==> config.mk <==
export PLATFORM = ihp-sg13g2
export DESIGN_NAME = register_bank
export DESIGN_NICKNAME = d
export VERILOG_FILES = /design/src/rtl/register_bank_pkg.sv /design/src/rtl/reg_dump_ctrl.sv /design/src/rtl/register_bank.sv
export SDC_FILE = /design/constraint.sdc
export NUM_CORES = 2
export LEC_CHECK = 0
export ABC_CLOCK_PERIOD_IN_PS = 1500
export BUFFER_PORTS_ARGS = -buffer_cell sg13g2_buf_2
export CORE_UTILIZATION = 64
export CTS_BUF_LIST = sg13g2_buf_2
export CTS_CLUSTER_SIZE = 4
export DETAILED_ROUTE_END_ITERATION = 12
export PLACE_DENSITY = 0.84
export REMOVE_ABC_BUFFERS = 1
export SYNTH_ARGS = -nofsm -noshare
export SYNTH_HDL_FRONTEND = slang
export SYNTH_SLANG_ARGS = --single-unit
==> constraint.sdc <==
create_clock -name clock_i -period 1.5 [get_ports clock_i]
set_clock_uncertainty 0.05 [all_clocks]
set_input_delay 0.075 -clock clock_i [delete_from_list [all_inputs] [get_ports clock_i]]
set_output_delay 0.075 -clock clock_i [all_outputs]
set_load 0.01 [all_outputs]
==> src/rtl/register_bank_pkg.sv <==
// register_bank_pkg: shared widths and dump FSM encoding for the register bank.
package register_bank_pkg;
  localparam int NB_DATA = 32;
  localparam int NB_ADDR = 5;
  localparam int N_REGS  = 2 ** NB_ADDR;
  typedef enum logic [1:0] {IDLE = 2'b00, SEND = 2'b01, DONE = 2'b10} dump_state_t;
endpackage

==> src/rtl/reg_dump_ctrl.sv <==
// reg_dump_ctrl: walks the register index over a valid/ready handshake and flags completion.
module reg_dump_ctrl
  import register_bank_pkg::*;
(
  input  logic               clock_i,
  input  logic               reset_n_i,
  input  logic               dump_start_i,
  input  logic               dump_ready_i,
  output logic               dump_valid_o,
  output logic [NB_ADDR-1:0] dump_addr_o,
  output logic               dump_busy_o,
  output logic               dump_done_o
);
  dump_state_t        r_state;
  logic [NB_ADDR-1:0] r_idx;

  always_ff @(posedge clock_i or negedge reset_n_i)
    if (!reset_n_i) begin
      r_state <= IDLE;
      r_idx   <= '0;
    end else
      case (r_state)
        IDLE: if (dump_start_i) begin
          r_state <= SEND;
          r_idx   <= '0;
        end
        SEND: if (dump_ready_i) begin
          if (r_idx == '1) r_state <= DONE;
          else r_idx <= r_idx + 1'b1;
        end
        DONE:    r_state <= IDLE;
        default: r_state <= IDLE;
      endcase

  assign dump_valid_o = r_state == SEND;
  assign dump_busy_o  = r_state != IDLE;
  assign dump_done_o  = r_state == DONE;
  assign dump_addr_o  = r_idx;
endmodule

==> src/rtl/register_bank.sv <==
// register_bank: MIPS GPR file with write-through operand reads and a streaming dump port.
module register_bank
  import register_bank_pkg::*;
(
  input  logic               clock_i,
  input  logic               reset_n_i,
  input  logic [NB_DATA-1:0] wb_data_i,
  input  logic [NB_ADDR-1:0] wb_addr_i,
  input  logic               wb_write_i,
  input  logic [NB_ADDR-1:0] rs_addr_i,
  input  logic [NB_ADDR-1:0] rt_addr_i,
  output logic [NB_DATA-1:0] rs_data_o,
  output logic [NB_DATA-1:0] rt_data_o,
  input  logic               dump_start_i,
  input  logic               dump_ready_i,
  output logic               dump_valid_o,
  output logic [NB_ADDR-1:0] dump_addr_o,
  output logic [NB_DATA-1:0] dump_data_o,
  output logic               dump_busy_o,
  output logic               dump_done_o
);
  logic [NB_DATA-1:0] r_regs [N_REGS];
  logic               w_wr;

  assign w_wr = wb_write_i && |wb_addr_i;

  // r_regs[0] is never written, so it stays at its reset value of zero
  always_ff @(posedge clock_i or negedge reset_n_i)
    if (!reset_n_i) r_regs <= '{default: '0};
    else if (w_wr) r_regs[wb_addr_i] <= wb_data_i;

  assign rs_data_o = (w_wr && wb_addr_i == rs_addr_i) ? wb_data_i : r_regs[rs_addr_i];
  assign rt_data_o = (w_wr && wb_addr_i == rt_addr_i) ? wb_data_i : r_regs[rt_addr_i];

  reg_dump_ctrl u_ctrl (
    .clock_i      (clock_i),
    .reset_n_i    (reset_n_i),
    .dump_start_i (dump_start_i),
    .dump_ready_i (dump_ready_i),
    .dump_valid_o (dump_valid_o),
    .dump_addr_o  (dump_addr_o),
    .dump_busy_o  (dump_busy_o),
    .dump_done_o  (dump_done_o)
  );

  // dump beats show stored contents only; the write bypass is for operand reads
  assign dump_data_o = dump_valid_o ? r_regs[dump_addr_o] : '0;
endmodule

==> ihp-sg13g2_excerpts/config.mk <==
# Excerpt of ihp-sg13g2/config.mk
# A value set with ?= is a default, which the design's own settings replace.
export DONT_USE_CELLS += \
sg13g2_lgcp_1 \
sg13g2_sighold \
sg13g2_slgcp_1 \
sg13g2_dfrbp_2
export IO_PLACER_V ?= Metal2
export IO_PLACER_H ?= Metal3
export MIN_ROUTING_LAYER    ?= Metal2
export MAX_ROUTING_LAYER    ?= Metal5
==> ihp-sg13g2_excerpts/tech.lef <==
# Excerpt of ihp-sg13g2/lef/sg13g2_tech.lef
LAYER Metal1
  TYPE ROUTING ;
  DIRECTION HORIZONTAL ;
  PITCH 0.42 ;
  WIDTH 0.16 ;
END Metal1
LAYER Metal2
  TYPE ROUTING ;
  DIRECTION VERTICAL ;
  PITCH 0.48 ;
  WIDTH 0.20 ;
END Metal2
LAYER Metal3
  TYPE ROUTING ;
  DIRECTION HORIZONTAL ;
  PITCH 0.42 ;
  WIDTH 0.20 ;
END Metal3
LAYER Metal4
  TYPE ROUTING ;
  DIRECTION VERTICAL ;
  PITCH 0.48 ;
  WIDTH 0.20 ;
END Metal4
LAYER Metal5
  TYPE ROUTING ;
  DIRECTION HORIZONTAL ;
  PITCH 0.42 ;
  WIDTH 0.20 ;
END Metal5
# Excerpt of ihp-sg13g2/lef/sg13g2_stdcell.lef
SITE CoreSite
  CLASS CORE ;
  SIZE 0.48 BY 3.78 ;
END CoreSite
==> ihp-sg13g2_excerpts/setRC.tcl <==
# Excerpt of ihp-sg13g2/setRC.tcl
# Resistance in kohm and capacitance in pF, per um of wire. Final timing uses extracted values instead.
set_layer_rc -layer Metal2 -resistance 2.53519E-03 -capacitance 1.69121E-04
set_layer_rc -layer Metal3 -resistance 1.54329E-03 -capacitance 1.82832E-04
set_layer_rc -layer Metal4 -resistance 6.31424E-04 -capacitance 1.66454E-04
set_layer_rc -layer Metal5 -resistance 6.84051E-04 -capacitance 8.57431E-05
set_wire_rc -signal -resistance 2.07259E-03 -capacitance 1.73072E-04
set_wire_rc -clock -resistance 2.48603E-03 -capacitance 1.44812E-04
==> ihp-sg13g2_excerpts/cells.lib <==
/* An excerpt, not the whole library; the values are those that the flow read. Cells: for some kinds
   of gate, the type with the most total area after synthesis. Some cells of the worst setup path
   after synthesis are included. Delay tables are given for some arcs of that path. Other cells,
   attributes and tables are omitted. */
/* ihp-sg13g2/lib/sg13g2_stdcell_typ_1p20V_25C.lib */
library (sg13g2_stdcell_typ_1p20V_25C) {
  delay_model : table_lookup;
  capacitive_load_unit (1,pf);
  leakage_power_unit : "1pW";
  time_unit : "1ns";
  voltage_unit : "1V";
  nom_temperature : 25;
  nom_voltage : 1.2;
  operating_conditions (sg13g2_stdcell_typ_1p20V_25C) {
    process : 1;
    temperature : 25;
    voltage : 1.2;
  }
  lu_table_template (TIMING_DELAY_7x7ds1) {
    variable_1 : input_net_transition;
    variable_2 : total_output_net_capacitance;
  }
  cell (sg13g2_buf_8) {
    area : 23.5872;
    cell_leakage_power : 692.69;
    pin (X) {
      direction : "output";
      function : "A";
      timing () {
        related_pin : "A";
        timing_sense : positive_unate;
        timing_type : combinational;
        cell_rise (TIMING_DELAY_7x7ds1) {
          index_1 ("0.0186, 0.0966, 0.174, 0.3294, 0.6408, 1.263, 2.5074");
          index_2 ("0.001, 0.1872, 0.312, 0.5184, 0.864, 1.44, 2.4");
          values ( \
            "0.0558704, 0.128711, 0.172578, 0.244419, 0.365035, 0.565099, 0.898737", \
            "0.0936785, 0.167695, 0.211413, 0.283443, 0.403843, 0.604508, 0.938082", \
            "0.118276, 0.194256, 0.23788, 0.309986, 0.430223, 0.630608, 0.964049", \
            "0.153844, 0.234287, 0.277558, 0.348997, 0.468887, 0.668695, 1.00243", \
            "0.202884, 0.292883, 0.335451, 0.406911, 0.526009, 0.725633, 1.05896", \
            "0.269509, 0.377137, 0.419155, 0.489546, 0.608051, 0.806617, 1.13888", \
            "0.359444, 0.487487, 0.536873, 0.606497, 0.725066, 0.923544, 1.25452" \
          );
        }
      }
    }
    pin (A) {
      direction : "input";
      capacitance : 0.00856578;
      rise_capacitance : 0.00870885;
      fall_capacitance : 0.00842272;
    }
  }
  cell (sg13g2_dfrbpq_1) {
    area : 48.9888;
    cell_leakage_power : 510.516;
    pin (Q) {
      direction : "output";
      function : "IQ";
    }
    pin (CLK) {
      direction : "input";
      capacitance : 0.00276968;
      rise_capacitance : 0.00296935;
      fall_capacitance : 0.00253673;
    }
    pin (D) {
      direction : "input";
      capacitance : 0.00141962;
      rise_capacitance : 0.00140953;
      fall_capacitance : 0.00142972;
    }
    pin (RESET_B) {
      direction : "input";
      capacitance : 0.00508666;
      rise_capacitance : 0.00509659;
      fall_capacitance : 0.00507838;
    }
    ff (IQ,IQN) {
      clear : "RESET_B'";
      clocked_on : "CLK";
      next_state : "D";
    }
  }
  cell (sg13g2_mux4_1) {
    area : 38.1024;
    cell_leakage_power : 464.975;
    pin (X) {
      direction : "output";
      function : "(A0*(!S0*!S1))+(A1*(S0*!S1))+(A2*(!S0*S1))+(A3*(S0*S1))";
      timing () {
        related_pin : "A3";
        timing_sense : positive_unate;
        timing_type : combinational;
        cell_fall (TIMING_DELAY_7x7ds1) {
          index_1 ("0.0186, 0.0966, 0.174, 0.3294, 0.6408, 1.263, 2.5074");
          index_2 ("0.001, 0.0234, 0.039, 0.0648, 0.108, 0.18, 0.3");
          values ( \
            "0.171646, 0.252591, 0.292632, 0.35304, 0.450289, 0.609899, 0.875172", \
            "0.202228, 0.283032, 0.323331, 0.383775, 0.480932, 0.640871, 0.905893", \
            "0.227146, 0.308496, 0.348614, 0.409296, 0.506531, 0.666243, 0.931639", \
            "0.267934, 0.351823, 0.392339, 0.453465, 0.551104, 0.710953, 0.976282", \
            "0.329568, 0.418673, 0.460433, 0.522594, 0.620875, 0.781179, 1.04643", \
            "0.412592, 0.512076, 0.556659, 0.621203, 0.719968, 0.880527, 1.14614", \
            "0.519973, 0.63789, 0.687234, 0.755539, 0.857572, 1.0203, 1.2863" \
          );
        }
      }
    }
    pin (A0) {
      direction : "input";
      capacitance : 0.0027824;
      rise_capacitance : 0.00282588;
      fall_capacitance : 0.00273892;
    }
    pin (A1) {
      direction : "input";
      capacitance : 0.00275974;
      rise_capacitance : 0.00280055;
      fall_capacitance : 0.00271894;
    }
    pin (A2) {
      direction : "input";
      capacitance : 0.00278105;
      rise_capacitance : 0.0028228;
      fall_capacitance : 0.0027393;
    }
    pin (A3) {
      direction : "input";
      capacitance : 0.00284281;
      rise_capacitance : 0.00288339;
      fall_capacitance : 0.00280222;
    }
    pin (S0) {
      direction : "input";
      capacitance : 0.00824878;
      rise_capacitance : 0.00983066;
      fall_capacitance : 0.0066669;
    }
    pin (S1) {
      direction : "input";
      capacitance : 0.00501805;
      rise_capacitance : 0.0050733;
      fall_capacitance : 0.0049628;
    }
  }
  cell (sg13g2_nor2b_1) {
    area : 9.072;
    pin (Y) {
      direction : "output";
      function : "!(A+!B_N)";
      timing () {
        related_pin : "B_N";
        timing_sense : positive_unate;
        timing_type : combinational;
        cell_fall (TIMING_DELAY_7x7ds1) {
          index_1 ("0.0186, 0.0966, 0.174, 0.3294, 0.6408, 1.263, 2.5074");
          index_2 ("0.001, 0.0234, 0.039, 0.0648, 0.108, 0.18, 0.3");
          values ( \
            "0.0589287, 0.112919, 0.147915, 0.205441, 0.3015, 0.46138, 0.72774", \
            "0.0923238, 0.147495, 0.182569, 0.240117, 0.336242, 0.49602, 0.762228", \
            "0.113054, 0.169206, 0.204346, 0.261917, 0.358008, 0.517771, 0.78403", \
            "0.141796, 0.200574, 0.23575, 0.293502, 0.38953, 0.549345, 0.81555", \
            "0.180153, 0.243676, 0.279303, 0.336598, 0.432651, 0.592597, 0.858562", \
            "0.227179, 0.300972, 0.337455, 0.394904, 0.490573, 0.650177, 0.915576", \
            "0.280666, 0.371576, 0.412031, 0.471462, 0.567971, 0.728887, 0.994759" \
          );
        }
      }
    }
    pin (A) {
      direction : "input";
      capacitance : 0.00292348;
      rise_capacitance : 0.00299738;
      fall_capacitance : 0.00284958;
    }
    pin (B_N) {
      direction : "input";
      capacitance : 0.00226593;
      rise_capacitance : 0.00229613;
      fall_capacitance : 0.00223574;
    }
  }
}
**The excerpt's cells in the synthesized netlist**

Instances and area:

| cell type | count | total area (µm²) |
|---|---|---|
| dfrbpq_1 | 999 | 48939.8 |
| mux4_1 | 687 | 26176.3 |
| buf_8 | 196 | 4623.1 |
| nor2b_1 | 98 | 889.1 |
| other types (36) | 2650 | 36947.2 |
| all cells | 4630 | 117575.5 |

**Worst setup path after synthesis, arc by arc**

OpenSTA, ideal clock, no wires.

- Path type: reg2out
- Launch clock arrival: 0.0000 ns

Arc by arc:

| cell type | pins | edge in and out | input transition (ns) | fanout | output load (pF) | arc delay (ns) | output arrival (ns) |
|---|---|---|---|---|---|---|---|
| dfrbpq_1 | CLK->Q | rise->rise | 0.0000 | 2 | 0.0187 | 0.1988 | 0.1988 |
| buf_8 | A->X | rise->rise | 0.0851 | 8 | 0.0382 | 0.1029 | 0.3017 |
| buf_8 | A->X | rise->rise | 0.0351 | 7 | 0.0319 | 0.0760 | 0.3777 |
| buf_4 | A->X | rise->rise | 0.0300 | 10 | 0.0983 | 0.1560 | 0.5337 |
| mux4_1 | S0->X | rise->fall | 0.1117 | 1 | 0.0028 | 0.2459 | 0.7796 |
| mux4_1 | A3->X | fall->fall | 0.0384 | 1 | 0.0022 | 0.1839 | 0.9635 |
| nor2b_1 | B_N->Y | fall->fall | 0.0389 | 1 | 0.0026 | 0.0714 | 1.0349 |
| a21o_1 | B1->X | fall->fall | 0.0262 | 1 | 0.0100 | 0.1193 | 1.1542 |

- Data arrival time: 1.1542 ns
- Required time: 1.3750 ns
- Slack: 0.2208 ns

==> flow_summary_export.csv <==
group,metric,value,unit
run_status,status,"complete, but fails checks",
run_status,violations,"fanout limit, setup timing",
critical_path,critPathKind,"flop to primary output",
critical_path,required,1.37,ns
min_path,min_from,"wb_addr_i[2]",
final_layout,area_growth,17.1,%
clock_tree,cts_made_buffers,339,
route,dr_wl_metal4,47700,um
route,vias,54000,
critical_path,crit_path_start,"u_ctrl.dump_addr_o[1]$_DFFE_PN0P_",
die,rows,113,
clock_tree,clockBufferDepth,4,
timing,fmax,0.418,GHz
timing,period_share,159,%
timing,report.final.slew_viol_count,0,
critical_path,reg2reg_depth,9,
global_route,grt_pass1_wl,469000,um
synthesis,avgSynthCellArea,25.4,sq um
synthesis,yosys.area.top_type_share,41.6,%
critical_path,r2r-start,"u_ctrl.dump_addr_o[1]$_DFFE_PN0P_",
timing,tightest_slew,0.410,ns
timing,hold_viol,0,
final_layout,finish.instance_area,138000,sq um
clock_tree,clk_pin_slew,0.06,ns
global_route,grt_start_max_net_pins,17,
clock_tree,clkLatencyLatePin,0.84,ns
final_layout,final_util,75.3,%
die,die_y,464,um
die,die_x,464,um
timing,rsz0062_at_grt,"true",
critical_path,slowest_delay,0.20,ns
global_route,antenna_found_initial,1,
die,start_util,64.3,%
global_route,overflow,0,
min_path,hold_class,"input pin to flop",
final_layout,n_antenna_cell,0,
route,wl_metal3,143000,um
timing,drv_fanout,1,
critical_path,arrival,2.27,ns
place,place_congestion,0.567,
route,final_antenna_net_count,0,
clock_tree,cts_sinks,999,
final_layout,regArea,49800,sq um
final_layout,fillers,6162,
place,dpl.hpwl,236000,um
power,power_density,662,nW/um^2
place,place_inst,5424,
critical_path,crit_path_end_kind,"primary output",
route,firstDrtPassIters,9,
synthesis,synth.distinct_cells,40,
final_layout,nets,6205,
route,viasPerCell,8.73,
synthesis,synth_flop_cell,"dfrbpq_1",
final_layout,multi_input_area,59500,sq um
timing,finalSetupViolations,104,
clock_tree,htree_levels,6,
global_route,grt_pass1_vias,50600,
critical_path,path_cells,"buf_8, buf_1, buf_8, buf_8, buf_16, mux2_1, a22oi_1, inv_1, mux4_1, a21o_1, buf_2",
timing,fin_ws,-0.892,ns
critical_path,rrSetupSlack,-0.03,ns
clock_tree,cts_tree,"built",
timing,relSlewSlack,83.7,%
die,core-area,183000,sq um
global_route,groute.usage.overall,19.4,%
synthesis,yosysSeqAreaShare,41.6,%
power,ir_drop,13.2,mV
route,metal2Wirelength,150000,um
place,io_buffers,155,
critical_path,cpMaxStageDelayCell,"dfrbpq_1",
synthesis,ys.warnings.count,1,
timing,fin_crit,2.39,ns
place,placed_area,127000,sq um
die,ios,156,
final_layout,layout.cells.non_filler,6187,
route,drc_errors,0,
critical_path,worstSetupStartpointType,"flop",
die,die_area,215000,sq um
die,taps,0,
clock_tree,cts-root-buf,"buf_2",
route,wl,343000,um
synthesis,synth_area_leaders,"dfrbpq_1, mux4_1, mux2_1",
synthesis,yosys.area.top_type,"dfrbpq_1",
synthesis,synth_seq_cells,999,
route,dr.first_iter.drc_count,6189,
route,drt-wirelength-per-cell,55.4,um
critical_path,crit_top_cell,"buf_8",
final_layout,drive_gt1_share,30.8,%
synthesis,synthCells,4630,
place,preCtsSetupSlack,-0.424,ns
min_path,worstHoldPathCells,7,
run,cap_violations,0,
power,p_leak,4230,nW
synthesis,syn-cell-area,118000,sq um
critical_path,path_max_fanout,7,
sequential cells by signal (all words and copies together), names as in the netlist:
| register | count |
|---|---|
| r_regs | 992 |
| u_ctrl.r_state | 2 |
| u_ctrl.dump_addr_o | 5 |
routing by layer:
metal / vias up / part of all wire (%) / global-route usage [%]
Metal5: - / 0.53 / 0.165
Metal4: 173 / 14 / 4.24
Metal3: 4902 / 42 / 29.4
Metal2: 26500 / 44 / 45.6
Metal1: 22400 / - / -
synthesized netlist by cell type, drive strengths merged, types with 6 or more instances:
cell type	n
a21o	37
a21oi	59
a221oi	78
a22oi	129
and2	29
buf	601
dfrbpq	999
inv	63
mux2	1263
mux4	687
nand2	84
nand2b	50
nand3	39
nand3b	6
nand4	21
nor2	167
nor2b	98
nor3	17
nor4	12
o21ai	136
or3	23
or4	10
xor2	8
cell type report:
class	count	area share (%)
multi-input cells	2967	43.2
clock inverters	30	0.123
flip-flops and latches	999	36.2
inverters	63	0.262
clock buffers	345	2.27
repair buffers	1783	18.0
logic make-up after synthesis:
kind of cell	Yosys count	share of synthesized area, %
DFF	999	41.6
AOI/OAI and AO/OA	439	4.07
and+or+nand+nor	568	4.33
muxes	1950	41.8
xor gates and xnor gates	10	0.123
buffers and inverters	664	8.10
power by group:
part | internal, mW | switching [mW]
combinational | 19.7 | 12.0
clock | 4.59 | 7.59
sequential | 43.2 | 4.07
critical path: cells and delay by family (launching register included):
family,cells,cell delay [ns]
compound gates,2,0.23
mux,2,0.34
flops,1,0.20
buf+inv,7,0.65
repair_timing:
action,4_1_cts,5_1_grt
endpoints found under the hold margin,1219,85
setup buffers,194,84
endpoints found under the setup margin,106,127
resized for setup,573,173
pin swaps,149,103
gates cloned,0,0
hold buffers,107,12
stage by stage:
stage | hold slack, ns | total power, mW | TNS (ns)
CTS | 0.00404 | 87.6 | -57.31
detailed placement | 0.246 | 73.8 | -13.60
floorplan | 0.122 | 62.1 | -669.39
global placement | 0.240 | 73.0 | -9.86
global route | 0.0150 | 93.1 | -79.15
finish | 0.157 | 91.1 | -57.26
cell usage in the layout, fill, tap and decap left out, drive strengths merged:
master / Yosys / final
or4: 10 / 10
nor3: 17 / 17
and4: 3 / 3
nand3: 39 / 39
o21ai: 136 / 136
nor4: 12 / 12
dfrbpq: 999 / 999
dlygate4sd3: 0 / 115
mux4: 687 / 687
a221oi: 78 / 78
nand2b: 50 / 50
or2: 5 / 5
dlygate4sd2: 0 / 3
a21o: 37 / 37
buf: 601 / 2010
xnor2: 2 / 2
a21oi: 59 / 59
inv: 63 / 93
nor2b: 98 / 98
nor2: 167 / 167
xor2: 8 / 8
and3: 4 / 4
nand4: 21 / 21
or3: 23 / 23
mux2: 1263 / 1263
a22oi: 129 / 129
nand3b: 6 / 6
nand2: 84 / 84
and2: 29 / 29
worst paths after layout:
kind | endpoint
worst min-delay path | r_regs[270]$_DFFE_PN0P_
worst min register to register | r_regs[907]$_DFFE_PN0P_
max in group asynchronous | r_regs[922]$_DFFE_PN0P_
min in group asynchronous | r_regs[176]$_DFFE_PN0P_
worst max-delay path | dump_data_o[22]
worst max register to register | u_ctrl.dump_addr_o[2]$_DFFE_PN0P_
(Power assumes the default switching activity.)
